File: src/rtl/glb_load_pkg.sv
// glb_load_pkg: shared widths, depths, FSM states and section ordering for the GLB load scheduler
package glb_load_pkg;
  localparam int DATA_W = 32;
  localparam int ADDR_W = 12;
  localparam int IFMAP_DEPTH = 32;
  localparam int WEIGHT_DEPTH = 1024;
  localparam int BIAS_DEPTH = 128;
  localparam int IFMAP_AW = 5;
  localparam int WEIGHT_AW = 10;
  localparam int BIAS_AW = 7;
  localparam int CNT_W = WEIGHT_AW + 1;
  localparam int SEC_IFMAP = 0;
  localparam int SEC_WEIGHT = 1;
  localparam int SEC_BIAS = 2;
  localparam logic [IFMAP_AW:0] IFMAP_MAX = (IFMAP_AW + 1)'(IFMAP_DEPTH);
  localparam logic [WEIGHT_AW:0] WEIGHT_MAX = (WEIGHT_AW + 1)'(WEIGHT_DEPTH);
  localparam logic [BIAS_AW:0] BIAS_MAX = (BIAS_AW + 1)'(BIAS_DEPTH);
  typedef enum logic [2:0] {IDLE, LD_IFMAP, LD_WEIGHT, LD_BIAS, LAUNCH, WAIT_DONE} state_t;
  function automatic state_t next_sec(input state_t cur, input logic [2:0] nz);
    return cur == IDLE && nz[SEC_IFMAP] ? LD_IFMAP :
           cur inside {IDLE, LD_IFMAP} && nz[SEC_WEIGHT] ? LD_WEIGHT :
           cur != LD_BIAS && nz[SEC_BIAS] ? LD_BIAS : LAUNCH;
  endfunction
endpackage

File: src/rtl/glb_load_scheduler_if.sv
// glb_load_scheduler_if: cfg/start, DRAM beat handshake, SRAM write and compute handshake bundle; GLB_LOAD_CHKSUM_EN adds chksum
interface glb_load_scheduler_if;
  import glb_load_pkg::*;
  logic start;
  logic [IFMAP_AW:0] cfg_ifmap_len;
  logic [WEIGHT_AW:0] cfg_weight_len;
  logic [BIAS_AW:0] cfg_bias_len;
  logic dram_valid;
  logic [DATA_W-1:0] dram_data;
  logic dram_ready;
  logic ifmap_wen;
  logic weight_wen;
  logic bias_wen;
  logic [ADDR_W-1:0] glb_addr;
  logic [DATA_W-1:0] glb_wdata;
  logic compute_start;
  logic compute_done;
  logic busy;
  logic done;
`ifdef GLB_LOAD_CHKSUM_EN
  logic [DATA_W-1:0] chksum;
`endif
  modport slave (
`ifdef GLB_LOAD_CHKSUM_EN
    output chksum,
`endif
    input start, cfg_ifmap_len, cfg_weight_len, cfg_bias_len, dram_valid, dram_data, compute_done,
    output dram_ready, ifmap_wen, weight_wen, bias_wen, glb_addr, glb_wdata, compute_start, busy, done
  );
  modport master (
`ifdef GLB_LOAD_CHKSUM_EN
    input chksum,
`endif
    output start, cfg_ifmap_len, cfg_weight_len, cfg_bias_len, dram_valid, dram_data, compute_done,
    input dram_ready, ifmap_wen, weight_wen, bias_wen, glb_addr, glb_wdata, compute_start, busy, done
  );
endinterface

File: src/rtl/glb_section_counter.sv
// glb_section_counter: up-counter cleared on clr, advanced on en, tc flags the last word of limit; ports clk, rst (async active-low), clr, en, limit, count, tc
module glb_section_counter #(
  parameter int W = 11
) (
  input  logic         clk,
  input  logic         rst,
  input  logic         clr,
  input  logic         en,
  input  logic [W-1:0] limit,
  output logic [W-1:0] count,
  output logic         tc
);
  assign tc = count == limit - W'(1);
  always_ff @(posedge clk or negedge rst)
    if (!rst) count <= '0;
    else if (clr) count <= '0;
    else if (en) count <= count + W'(1);
endmodule

File: src/rtl/glb_load_scheduler.sv
// glb_load_scheduler: loads ifmap/weight/bias GLB SRAMs from a DRAM beat stream then launches compute; ports clk, rst (async active-low), bus (slave modport); GLB_LOAD_CHKSUM_EN adds bus.chksum
module glb_load_scheduler (
  input logic clk,
  input logic rst,
  glb_load_scheduler_if.slave bus
);
  import glb_load_pkg::*;
  state_t state, nxt;
  logic [IFMAP_AW:0] if_len, c_if;
  logic [WEIGHT_AW:0] wt_len, c_wt;
  logic [BIAS_AW:0] bs_len, c_bs;
  logic [CNT_W-1:0] cnt, limit;
  logic [2:0] nz, cfg_nz;
  logic acc, tc, start_acc;
  assign c_if = bus.cfg_ifmap_len > IFMAP_MAX ? IFMAP_MAX : bus.cfg_ifmap_len;
  assign c_wt = bus.cfg_weight_len > WEIGHT_MAX ? WEIGHT_MAX : bus.cfg_weight_len;
  assign c_bs = bus.cfg_bias_len > BIAS_MAX ? BIAS_MAX : bus.cfg_bias_len;
  assign nz = {|bs_len, |wt_len, |if_len};
  assign cfg_nz = {|c_bs, |c_wt, |c_if};
  assign bus.dram_ready = state inside {LD_IFMAP, LD_WEIGHT, LD_BIAS};
  assign bus.busy = state != IDLE;
  assign acc = bus.dram_valid & bus.dram_ready;
  assign start_acc = state == IDLE && bus.start;
  assign limit = state == LD_IFMAP ? CNT_W'(if_len) : state == LD_WEIGHT ? wt_len : CNT_W'(bs_len);
  glb_section_counter #(.W(CNT_W)) u_cnt (
    .clk(clk),
    .rst(rst),
    .clr(acc & tc),
    .en(acc),
    .limit(limit),
    .count(cnt),
    .tc(tc)
  );
  always_comb begin
    nxt = state;
    case (state)
      IDLE: nxt = bus.start ? next_sec(IDLE, cfg_nz) : IDLE;
      LD_IFMAP, LD_WEIGHT, LD_BIAS: nxt = acc && tc ? next_sec(state, nz) : state;
      LAUNCH: nxt = WAIT_DONE;
      WAIT_DONE: nxt = bus.compute_done ? IDLE : WAIT_DONE;
      default: nxt = IDLE;
    endcase
  end
  always_ff @(posedge clk or negedge rst)
    if (!rst) begin
      state <= IDLE;
      if_len <= '0;
      wt_len <= '0;
      bs_len <= '0;
      bus.ifmap_wen <= 1'b0;
      bus.weight_wen <= 1'b0;
      bus.bias_wen <= 1'b0;
      bus.glb_addr <= '0;
      bus.glb_wdata <= '0;
      bus.compute_start <= 1'b0;
      bus.done <= 1'b0;
    end else begin
      state <= nxt;
      if (start_acc) begin
        if_len <= c_if;
        wt_len <= c_wt;
        bs_len <= c_bs;
      end
      bus.ifmap_wen <= acc && state == LD_IFMAP;
      bus.weight_wen <= acc && state == LD_WEIGHT;
      bus.bias_wen <= acc && state == LD_BIAS;
      if (acc) begin
        bus.glb_addr <= ADDR_W'(cnt);
        bus.glb_wdata <= bus.dram_data;
      end
      bus.compute_start <= state == LAUNCH;
      bus.done <= state == WAIT_DONE && bus.compute_done;
    end
`ifdef GLB_LOAD_CHKSUM_EN
  always_ff @(posedge clk or negedge rst)
    if (!rst) bus.chksum <= '0;
    else if (start_acc) bus.chksum <= '0;
    else if (acc) bus.chksum <= bus.chksum ^ bus.dram_data;
`endif
endmodule
File: src/flat_wrapper.sv
// flat-port wrapper written by rule: the top's interface ports become plain ports
module glb_load_scheduler_flat import glb_load_pkg::*;
  (clk, rst, bus_start, bus_cfg_ifmap_len, bus_cfg_weight_len, bus_cfg_bias_len, bus_dram_valid, bus_dram_data, bus_compute_done, bus_dram_ready, bus_ifmap_wen, bus_weight_wen, bus_bias_wen, bus_glb_addr, bus_glb_wdata, bus_compute_start, bus_busy, bus_done);
  glb_load_scheduler_if bus_i ();
  input logic clk;
  input logic rst;
  input wire logic [$bits(bus_i.start)-1:0] bus_start;
  input wire logic [$bits(bus_i.cfg_ifmap_len)-1:0] bus_cfg_ifmap_len;
  input wire logic [$bits(bus_i.cfg_weight_len)-1:0] bus_cfg_weight_len;
  input wire logic [$bits(bus_i.cfg_bias_len)-1:0] bus_cfg_bias_len;
  input wire logic [$bits(bus_i.dram_valid)-1:0] bus_dram_valid;
  input wire logic [$bits(bus_i.dram_data)-1:0] bus_dram_data;
  input wire logic [$bits(bus_i.compute_done)-1:0] bus_compute_done;
  output wire logic [$bits(bus_i.dram_ready)-1:0] bus_dram_ready;
  output wire logic [$bits(bus_i.ifmap_wen)-1:0] bus_ifmap_wen;
  output wire logic [$bits(bus_i.weight_wen)-1:0] bus_weight_wen;
  output wire logic [$bits(bus_i.bias_wen)-1:0] bus_bias_wen;
  output wire logic [$bits(bus_i.glb_addr)-1:0] bus_glb_addr;
  output wire logic [$bits(bus_i.glb_wdata)-1:0] bus_glb_wdata;
  output wire logic [$bits(bus_i.compute_start)-1:0] bus_compute_start;
  output wire logic [$bits(bus_i.busy)-1:0] bus_busy;
  output wire logic [$bits(bus_i.done)-1:0] bus_done;
  assign bus_i.start = bus_start;
  assign bus_i.cfg_ifmap_len = bus_cfg_ifmap_len;
  assign bus_i.cfg_weight_len = bus_cfg_weight_len;
  assign bus_i.cfg_bias_len = bus_cfg_bias_len;
  assign bus_i.dram_valid = bus_dram_valid;
  assign bus_i.dram_data = bus_dram_data;
  assign bus_i.compute_done = bus_compute_done;
  assign bus_dram_ready = bus_i.dram_ready;
  assign bus_ifmap_wen = bus_i.ifmap_wen;
  assign bus_weight_wen = bus_i.weight_wen;
  assign bus_bias_wen = bus_i.bias_wen;
  assign bus_glb_addr = bus_i.glb_addr;
  assign bus_glb_wdata = bus_i.glb_wdata;
  assign bus_compute_start = bus_i.compute_start;
  assign bus_busy = bus_i.busy;
  assign bus_done = bus_i.done;
  glb_load_scheduler u_core (.clk(clk), .rst(rst), .bus(bus_i));
endmodule
File: config.mk
export PLATFORM = asap7
export DESIGN_NAME = glb_load_scheduler_flat
export DESIGN_NICKNAME = d
export VERILOG_FILES = /design/src/rtl/glb_load_pkg.sv /design/src/rtl/glb_load_scheduler_if.sv /design/src/rtl/glb_section_counter.sv /design/src/rtl/glb_load_scheduler.sv /design/src/flat_wrapper.sv
export SDC_FILE = /design/constraint.sdc
export NUM_CORES = 1
export LEC_CHECK = 0
export BUFFER_PORTS_ARGS = -buffer_cell BUFx2_ASAP7_75t_R
export CORE_ASPECT_RATIO = 1.1
export CORE_UTILIZATION = 30
export CORNER = TC
export CTS_BUF_LIST = BUFx4_ASAP7_75t_R BUFx8_ASAP7_75t_R
export DETAILED_ROUTE_END_ITERATION = 10
export HOLD_SLACK_MARGIN = 10.0
export PLACE_DENSITY = 0.55
export SLEW_MARGIN = 20
export SYNTH_ARGS = -nofsm -noshare
export SYNTH_HDL_FRONTEND = slang
export SYNTH_HIERARCHICAL = 1
export SYNTH_MINIMUM_KEEP_SIZE = 0
export SYNTH_SLANG_ARGS = --single-unit
File: constraint.sdc
# times in ps, capacitances in fF
create_clock -name clk -period 730 [get_ports clk]
set_input_delay 0 -clock clk [delete_from_list [all_inputs] [get_ports clk]]
set_output_delay 0 -clock clk [all_outputs]
set_load 1 [all_outputs]
==> results of run 1 <==
[per-stage QoR]
| step | cells | total power [W] |
|---|---|---|
| 2_1_floorplan | 563 | 0.0004296 |
| 3_3_place_gp | 769 | 0.0004794 |
| 3_5_place_dp | 769 | 0.0004820 |
| 4_1_cts | 943 | 0.0005952 |
| 5_1_grt | 1034 | 0.0006343 |
| 6_report | 1034 | 0.0006099 |
[path summary, 6_finish.rpt]
| check | slack (ps) | depth (start not counted) | from | to |
|---|---|---|---|---|
| worst max-delay path | 61 | 16 | u_core/state[1] | u_core/u_cnt/count[10] |
| worst min-delay path | 15 | 3 | bus_start | u_core/wt_len[0] |
| worst max register to register | 61 | 16 | u_core/state[1] | u_core/u_cnt/count[10] |
| worst min register to register | 74 | 2 | u_core/if_len[4] | u_core/if_len[4] |
| max in group asynchronous | 663 | 5 | rst | u_core/wt_len[8] |
| min in group asynchronous | 19 | 5 | rst | u_core/bus.glb_wdata[6] |
[worst max-delay path, stage by stage, from the launching register on]
cell	delay (ps)
DFFASRHQNx1	96
INVx1	50
NAND2x1	42
OA22x2	34
OAI22x1	23
OR5x1	65
OR5x1	51
INVx1	10
OR3x1	15
AND5x1	41
NAND2x1	17
INVx1	30
NOR2x1	21
OR4x1	57
OR5x1	59
XNOR2x1	17
AND2x4	20
[cell usage in the layout, fill, tap and decap left out, types with 7 or more instances in the layout]
master	Yosys	layout
BUFx2	15	357
INVx1	94	94
DFFASRHQNx1	87	87
TIEHIx1	2	87
AO21x1	59	59
NOR2x1	55	55
OR3x1	22	22
OAI21x1	18	18
AND3x1	17	17
NAND2x1	11	11
AND2x2	10	10
XNOR2x2	10	10
BUFx4	0	9
OR4x1	8	8
AND4x1	7	7
[timing repair]
| action | 4_1_cts | 5_1_grt |
|---|---|---|
| setup buffers | 0 | 0 |
| hold buffers | 158 | 89 |
| endpoints found under the hold margin | 101 | 57 |
[cell families after synthesis]
group	after synthesis
compound gates	109
xor+xnor	17
buf+inv	117
flops	87
other cells	3
simple gates	145
[sequential cells by signal (all words and copies together) (netlist names), 3 cells and up]
name and cells:
u_core/bs_len 8, u_core/u_cnt/count 11, u_core/bus.glb_wdata 32, u_core/wt_len 11, u_core/if_len 6, u_core/bus.glb_addr 11
u_core/state 3
[power by group through the flow]
stage,combinational (W),sequential (W),clock [W]
floorplan,0.000204,0.000226,0
global placement,0.000241,0.000238,0
detailed placement,0.000244,0.000238,0
CTS,0.000276,0.000234,0.0000849
global route,0.000308,0.000237,0.0000894
finish,0.000294,0.000233,0.0000828
[final cells by class]
class / instances / area (um2) / area share (%)
Tap cell: 114 / 3.324 / 3.303
Clock inverter: 6 / 0.5395 / 0.5360
Clock buffer: 10 / 1.094 / 1.086
Multi-Input combinational cell: 271 / 27.67 / 27.50
Sequential cell: 87 / 32.98 / 32.77
Tie cell: 88 / 3.849 / 3.824
Timing Repair Buffer: 363 / 27.02 / 26.84
Inverter: 95 / 4.170 / 4.143
[per-layer routing]
metal	track usage (%)	routed length, um	part of all wire (%)
M7	0	0	0
M5	1.762	45	2.7
M4	2.205	142	8.5
M3	13.58	838	50
M6	0	0	0
M2	15.15	647	39
==> results.ini, run 1 <==
[synth]
async_flop_share_pct=100.0
yosys-top-cells-count=INVx1 (94), DFFASRHQNx1 (87), AO21x1 (59), NOR2x1 (55), OR3x1 (22)
yosys.area.top_type=DFFASRHQNx1
synth.top_cells.by_area=DFFASRHQNx1 (49%), AO21x1 (7.7%), NOR2x1 (7.2%), INVx1 (6.1%), OAI21x1 (3.1%)
synth_adder_area_share_pct=0
postSynthAreaPerCell_um2=0.1400
synth_warnings=34
postSynthCellCount=478
yosysMostFrequentCell=INVx1
synth_comb_area_leader=simple AND/OR/NAND/NOR gates
seq_area_frac_synth_pct=49.28
ys.flop_type=DFFASRHQNx1
synth_compound_area_share_pct=17.23
synth_simple_gate_area_share_pct=20.02
netlist_area_um2=66.92
synth.distinct_cells=39
ys_seq_elements=87
synth_top_area_share_pct=49.28
synth_xor_area_share_pct=4.096

[sta]
worst_hold_slack_ps=15.02
slew_violations=0
finalCriticalPeriod_ps=669.2
fmax_ghz=1.494
tns_ps=0
slew-limit-headroom_pct=45.74
fin_crit_sh_pct=91.67
rsz0062_at_grt=no
setup_viol=0
skew_ps=4.646
worst_slew_pin_slew_ps=173.6
hold_violations=0
layout_setup_ws_ps=60.81

[power]
power.density_mw_per_mm2=6060
clkPwrFrac_pct=13.6
seqPwrFrac_pct=38.3
power.switching_w=0.0002246
p_leak_nw=72.06
peakVddDrop_mv=1.556
combPwrFrac_pct=48.2
internal_power_w=0.0003853
switching_share_pct=36.82

[finish]
area_delta_synth_final_pct=50.39
drive_gt1_share_pct=46.41
finalCoreUtilization_pct=46.05
nets=977
antenna_cells=0
final_area_um2=100.6
nFillCells=1086

[clocking]
cts_tree=built
post_cts_resized=0
cts_sinks=87
clk_pin_slew_worst_paths_ps=28
cts-root-buf=BUFx4
htreeDepth=3
clockBufferDepth=2
clk_latency_ps=66
cts_made_buffers=9

[worst_setup_path]
critPathMaxFanout=10
worstPathArrival_ps=719
end_kind=flip-flop
worst-endpoint-required_ps=779
criticalPathCategory=flip-flop to flip-flop
cp-start-kind=flip-flop

[hold_path]
hold_path.class=primary input to flip-flop

[route]
routed_wl_mm=1.673
wire_per_inst_um=1.618
drtPass1Iterations=4
via_per_inst=5.701
drcViolationCount=0
drt_iter0_drc=100
postRouteAntennaNets=0
num_vias=5895

[place]
place.detailed.hpwl_mm=1.108
place_ws_ps=76.70
place_area_um2=80.37
portBuffers=111
gp_congestion=0.5539

[floorplanning]
dieHeight_um=17.66
ios=113
start_util_pct=30.62
die-area_um2=286.9
rows=57
core-area_um2=218.6
die_x_um=16.24

[grt]
grt_pass1_vias=5238
grt_first_pass_wirelength_mm=2.506
grt_use_total_pct=6.698
grt_max_degree=77
grt-ovfl-total=0

[flow_run]
max_cap_violations=0

[run_status]
outcome=finished clean

Power figures use the tool's default switching activity.
==> run 2, diff against run 1 <==
- ABC_AREA: unset -> 1
- PLACE_DENSITY: 0.55 -> 0.54
==> results.ini, run 2 <==
[run_status]
outcome=finished clean

[worst_setup_path]
cpPeakStageDelay_ps=63  ; -33 ps
cp_cell_sequence=BUFx3, INVx1, AND3x1, INVx1, OA21x2, AOI22x1, NOR2x1, NAND2x1, NOR3x1, NAND2x1, AOI21x1, NOR2x1, NAND2x1, NOR3x1, AND3x4, INVx3, NAND2x2, INVx2, NOR2x1, AND3x1, INVx1, NAND2x1, AND3x1
path_delay_family=simple AND/OR/NAND/NOR gates
worst-endpoint-required_ps=777  ; -2 ps
cpMostUsedCell=NAND2x1
path_buf_inv=6  ; +3
regToRegStartpoint=u_core/state[0]
critPathMaxFanout=10  ; unchanged
r2r_slack_ps=73  ; +13 ps
worstPathArrival_ps=704  ; -15 ps
r2r-end=u_core/u_cnt/count[5]
criticalPathCategory=flip-flop to flip-flop
end_kind=flip-flop
slowest_stage=AND3x1
cp-start-kind=flip-flop
ff2ff_path_depth=23  ; +7

[sta]
hold_violations=0  ; unchanged
slew-limit-headroom_pct=25.74  ; -20 points
worst_slew_pin_slew_ps=237.6  ; +64.01 ps
fin_crit_sh_pct=89.94  ; -1.7 points
fmax_ghz=1.523  ; +1.9%
slew_violations=0  ; unchanged
tns_ps=0  ; unchanged
setup_viol=0  ; unchanged
rsz0062_at_grt=no
finalCriticalPeriod_ps=656.5  ; -12.66 ps
skew_ps=5.408  ; +0.7622 ps

[synth]
synth_xor_area_share_pct=2.449  ; -1.6 points
seq_area_frac_synth_pct=45.78  ; -3.5 points
synth_warnings=34  ; unchanged
postSynthAreaPerCell_um2=0.1383  ; -1.2%
ys_seq_elements=87  ; unchanged
synth_comb_area_leader=simple AND/OR/NAND/NOR gates
synth.top_cells.by_area=DFFASRHQNx1 (46%), NOR2x1 (8.6%), INVx1 (6.4%), AO21x1 (4.9%), NAND2x1 (4.9%)
netlist_area_um2=72.04  ; +7.6%
synth.distinct_cells=37  ; -5.1%
synth_simple_gate_area_share_pct=23.40  ; +3.4 points
async_flop_share_pct=100.0  ; unchanged
postSynthCellCount=521  ; +9.0%
synth_adder_area_share_pct=0  ; unchanged
yosys.area.top_type=DFFASRHQNx1
yosysMostFrequentCell=INVx1
ys.flop_type=DFFASRHQNx1
synth_top_area_share_pct=45.78  ; -3.5 points
synth_compound_area_share_pct=17.57  ; +0.33 points
yosys-top-cells-count=INVx1 (105), DFFASRHQNx1 (87), NOR2x1 (71), AO21x1 (40), NAND2x1 (40)

[route]
drtPass1Iterations=3  ; -1
wire_per_inst_um=1.490  ; -7.9%
routed_wl_mm=1.593  ; -4.8%
postRouteAntennaNets=0  ; unchanged
num_vias=5902  ; +0.12%
via_per_inst=5.521  ; -3.2%
drcViolationCount=0  ; unchanged
drt_iter0_drc=73  ; -27%

[power]
p_leak_nw=69.16  ; -4.0%
power.density_mw_per_mm2=8817  ; +46%
peakVddDrop_mv=2.080  ; +34%

[finish]
final_cells=1069  ; +3.4%
antenna_cells=0  ; unchanged
area_delta_synth_final_pct=43.74
multi_input_area_um2=31.27  ; +13%
drive_gt1_share_pct=45.01  ; -1.4 points
final_common_cell=BUFx2
regMostFlops=u_core/bus.glb_wdata
nets=1009  ; +3.3%
seq_area_um2=32.98  ; unchanged
layout_common_cells=BUFx2 (346), INVx1 (105), DFFASRHQNx1 (87), TIEHIx1 (87), NOR2x1 (71)
nFillCells=1139  ; +4.9%
largest_register_ffs=32  ; unchanged

[floorplanning]
die-area_um2=306.2  ; +6.7%
core-area_um2=234.8  ; +7.4%
die_x_um=16.78  ; +3.3%
rows=59  ; +3.5%
ios=113  ; unchanged
dieHeight_um=18.25  ; +3.3%
start_util_pct=30.68  ; +0.058 points

[clocking]
holdBufCountCts=169  ; +7.0%
htreeDepth=3  ; unchanged
cts_made_buffers=9  ; unchanged
clockBufferDepth=2  ; unchanged
post_cts_resized=0  ; unchanged
postCtsSetupRepairBufs=0  ; unchanged
cts_tree=built
clk_latency_ps=66  ; about the same
cts-root-buf=BUFx4
clk_pin_slew_worst_paths_ps=26  ; -2 ps
cts_sinks=87  ; unchanged

[grt]
grt-ovfl-total=0  ; unchanged
grt-busiest-layer=M2
grt_first_pass_wirelength_mm=2.475  ; -1.2%
grt_use_m3_pct=11.76  ; -1.8 points
grt_pass1_vias=5372  ; +2.6%
m2_usage_pct=13.83  ; -1.3 points
grt_max_degree=89  ; +16%
grt_use_total_pct=6.000  ; -0.70 points
grtUsagem4_pct=1.942  ; -0.26 points

[flow_run]
max_cap_violations=0  ; unchanged

[place]
place.detailed.hpwl_mm=1.078  ; -2.7%
portBuffers=111  ; unchanged
gp_congestion=0.5195  ; -6.2%
placed_cells=818  ; +6.4%

[hold_path]
hold_path.class=primary input to async pin

run 2: cell types whose count changed in the layout (fill, tap and decap cells not counted), sizes merged, moves of 9 or more:
| cell | before | now |
|---|---|---|
| NAND2 | 11 | 44 |
| NOR2 | 55 | 77 |
| OR3 | 22 | 2 |
| AOI21 | 1 | 19 |
| AO22 | 4 | 18 |
| INV | 101 | 115 |
| BUF | 373 | 361 |
| AO21 | 60 | 49 |
| OAI21 | 18 | 8 |
| XNOR2 | 11 | 2 |
run 2: cell families after synthesis:
family                 after synthesis
other                                3
AO/OA/AOI/OAI                      116
AND/OR/NAND/NOR                    173
XOR/XNOR                            11
buffers and inverters              131
flip-flops                          87
run 2: worst reg2reg max path, delay by kind of cell (launching register included):
family	cells	stage delay, ps
AO/OA/AOI/OAI	3	68
buffers and inverters	6	158
flip-flops	1	59
AND/OR/NAND/NOR	14	354
run 2: area by class of cell:
cell class                 instances  share of cell area [%]
multi-input combinational        300                   30.20
clock inverter                     3                  0.2394
tie                               88                   3.717
sequential                        87                   31.85
tap                              118                   3.323
inverter                         112                   4.872
timing repair buffer             349                   24.61
clock buffer                      12                   1.183
run 2: worst max path at each step:
stage / end / from / cells past startpoint
after floorplan: u_core/u_cnt/count[5] / u_core/state[0] / 24
after detailed placement: u_core/u_cnt/count[5] / u_core/state[0] / 23
after CTS: u_core/u_cnt/count[5] / u_core/state[0] / 23
final: u_core/u_cnt/count[5] / u_core/state[0] / 23
after global placement: u_core/u_cnt/count[5] / u_core/state[0] / 23
after global routing: u_core/u_cnt/count[5] / u_core/state[0] / 23
run 2: metrics by stage:
| stage | hold WS [ps] | setup slack, ps | area, um2 | util [%] | total power [W] |
|---|---|---|---|---|---|
| detailed placement | 14.78 | 80.05 | 84.87 | 36.14 | 0.0007715 |
| floorplan | -21.16 | 148.9 | 75.76 | - | 0.0007055 |
| global route | 11.17 | 44.81 | 103.5 | 44.09 | 0.0009537 |
| finish | 9.480 | 73.47 | 103.5 | 44.09 | 0.0009130 |
| CTS | -45.15 | 75.68 | 98.66 | 42.01 | 0.0009076 |
| global placement | 14.38 | 94.17 | 84.87 | 36.14 | 0.0007680 |
run 2: power by group:
part           internal [W]  leakage [nW]  total [W]  switching [W]
clock network     0.0000313          1.71  0.0000789      0.0000476
logic              0.000275          52.7   0.000545       0.000269
registers          0.000230          14.8   0.000290      0.0000599
total              0.000536          69.2   0.000913       0.000377
run 2: routing by layer:
metal  wire [um]  up-vias
M7             0        -
M6             0        0
M2           645     3196
M3           790      272
M4           113       48
M1             -     2386
M5            44        0
==> run 3, diff against run 2 <==
- CORE_MARGIN: unset -> 0.5
- clock period: 730 -> 768 ps (I/O delays scaled with it)
==> results.ini, run 3 (synthesis gave the netlist of run 2 again) <==
[sta]
skew_ps=4.530  ; -0.8781 ps
setup_viol=0  ; unchanged
finalCriticalPeriod_ps=681.6  ; +25.09 ps
layout_setup_ws_ps=86.38  ; +12.91 ps
fmax_ghz=1.467  ; -3.7%
slew-limit-headroom_pct=31.51  ; +5.8 points
tns_ps=0  ; unchanged
rsz0062_at_grt=no
worst_slew_pin_slew_ps=219.2  ; -18.48 ps
slew_violations=0  ; unchanged
hold_violations=0  ; unchanged
fin_crit_sh_pct=88.75  ; -1.2 points

[place]
place_ws_ps=94.14  ; +14.08 ps
gp_congestion=0.5086  ; -2.1%
place.detailed.hpwl_mm=1.010  ; -6.4%
place_area_um2=84.84  ; about the same
portBuffers=111  ; unchanged

[route]
postRouteAntennaNets=0  ; unchanged
drt_iter0_drc=57  ; -22%
num_vias=5770  ; -2.2%
via_per_inst=5.393  ; -2.3%
wire_per_inst_um=1.410  ; -5.4%
drcViolationCount=0  ; unchanged
routed_wl_mm=1.509  ; -5.3%
drtPass1Iterations=4  ; +1

[power]
seqPwrFrac_pct=32.1  ; +0.4 points
combPwrFrac_pct=59.6  ; about the same
p_leak_nw=68.90  ; -0.37%
switching_share_pct=41.40  ; +0.14 points
power.switching_w=0.0003562  ; -5.4%
internal_power_w=0.0005042  ; -6.0%
power.density_mw_per_mm2=8319  ; -5.7%
peakVddDrop_mv=1.813  ; -13%
clkPwrFrac_pct=8.3  ; -0.3 points

[floorplanning]
die_x_um=15.78  ; -6.0%
rows=60  ; +1.7%
ios=113  ; unchanged
dieHeight_um=17.25  ; -5.5%
die-area_um2=272.2  ; -11%
core-area_um2=237.9  ; +1.3%
start_util_pct=30.28  ; -0.40 points

[finish]
drive_gt1_share_pct=44.95  ; -0.058 points
largest_register_ffs=32  ; unchanged
layout_common_cells=BUFx2 (347), INVx1 (105), DFFASRHQNx1 (87), TIEHIx1 (87), NOR2x1 (71)
area_delta_synth_final_pct=43.57
nets=1009  ; unchanged
antenna_cells=0  ; unchanged
regMostFlops=u_core/bus.glb_wdata
finalCoreUtilization_pct=43.47  ; -0.62 points
nFillCells=1203  ; +5.6%
final_common_cell=BUFx2
final_area_um2=103.4  ; -0.11%

[hold_path]
whs_endpoint=u_core/if_len[5]
hold_path.class=primary input to flip-flop
min_path_cells=6
min_from=bus_cfg_ifmap_len[5]

[worst_setup_path]
regToRegStartpoint=u_core/state[0]
ff2ff_path_depth=22  ; -4.3%
slowest_stage=DFFASRHQNx1
r2r_slack_ps=86  ; +13 ps
r2r-end=u_core/u_cnt/count[5]
path_buf_inv=5  ; -1
criticalPathCategory=flip-flop to flip-flop
cpMostUsedCell=NAND2x1
path_delay_family=simple AND/OR/NAND/NOR gates
worst-endpoint-required_ps=816  ; +39 ps
cpPeakStageDelay_ps=95  ; +32 ps
cp_cell_sequence=INVx1, AND3x1, INVx1, OA21x2, AOI22x1, NOR2x1, NAND2x1, NOR3x1, NAND2x1, AOI21x1, NOR2x1, NAND2x1, NOR3x1, AND3x4, INVx3, NAND2x2, INVx2, NOR2x1, AND3x1, INVx1, NAND2x1, AND3x1
end_kind=flip-flop
worstPathArrival_ps=730  ; +26 ps
critPathMaxFanout=10  ; unchanged
cp-start-kind=flip-flop

[grt]
grt_max_degree=89  ; unchanged
grt-ovfl-total=0  ; unchanged
grt_use_total_pct=6.561  ; +0.56 points
grt_first_pass_wirelength_mm=2.350  ; -5.1%
grt_pass1_vias=5125  ; -4.6%

[clocking]
clk_pin_slew_worst_paths_ps=26  ; about the same
cts_made_buffers=9  ; unchanged
clockBufferDepth=2  ; unchanged
cts_tree=built
postCtsSetupRepairBufs=0  ; unchanged
htreeDepth=3  ; unchanged
clk_latency_ps=65  ; about the same
cts-root-buf=BUFx4
cts_sinks=87  ; unchanged

[flow_run]
max_cap_violations=0  ; unchanged

[run_status]
outcome=finished clean

## run 3: how the worst max path moves through the flow
stage / startpoint / end / slack (ps) / cells past startpoint
floorplan: u_core/state[0] / u_core/u_cnt/count[5] / 187 / 24
global placement: u_core/state[0] / u_core/u_cnt/count[5] / 102 / 22
detailed placement: u_core/state[0] / u_core/u_cnt/count[5] / 94 / 22
CTS: u_core/state[0] / u_core/u_cnt/count[5] / 89 / 22
global route: u_core/state[0] / u_core/u_cnt/count[5] / 60 / 22
finish: u_core/state[0] / u_core/u_cnt/count[5] / 86 / 22
## run 3: tightest hold or removal path, delay by kind of cell
family	cells	cell delay (ps)
AO/OA/AOI/OAI	1	10
buffers and inverters	4	58
AND/OR/NAND/NOR	1	25
## run 3: metal layers
metal / track usage (%) / vias up / routed length [um]
M7: 0 / - / 0
M6: 0 / 0 / 0
M5: 1.376 / 0 / 29
M4: 1.755 / 46 / 111
M3: 13.51 / 245 / 763
M2: 15.39 / 3094 / 605
M1: - / 2385 / -
## run 3: power by group through the flow
| stage | combinational [W] | clock [W] | sequential, W |
|---|---|---|---|
| finish | 0.000513 | 0.0000711 | 0.000277 |
| global route | 0.000542 | 0.0000769 | 0.000282 |
| CTS | 0.000507 | 0.0000727 | 0.000277 |
| detailed placement | 0.000450 | 0 | 0.000281 |
| global placement | 0.000449 | 0 | 0.000281 |
| floorplan | 0.000401 | 0 | 0.000270 |
## run 3: area by class of cell
| class | instances | area [um2] | share of cell area (%) |
|---|---|---|---|
| clock buffer | 10 | 1.021 | 0.9867 |
| clock inverter | 4 | 0.2916 | 0.2819 |
| inverter | 112 | 5.045 | 4.877 |
| multi-input combinational | 300 | 31.27 | 30.24 |
| sequential | 87 | 32.98 | 31.89 |
| tap | 120 | 3.499 | 3.383 |
| tie | 88 | 3.849 | 3.721 |
| timing repair buffer | 349 | 25.47 | 24.63 |
## run 3: stage by stage
stage / hold slack, ps / power, W / std cells
global route: 10.31 / 0.0009008 / 1070
finish: 10.77 / 0.0008605 / 1070
floorplan: -21.16 / 0.0006706 / 606
CTS: -44.60 / 0.0008569 / 1002
detailed placement: 20.30 / 0.0007312 / 819
global placement: 20.02 / 0.0007299 / 819
## run 3: repair_timing
action                                 in CTS  in global routing
hold buffers                              169                 68
gates resized for setup                     0                  0
endpoints found under the hold margin     115                 72
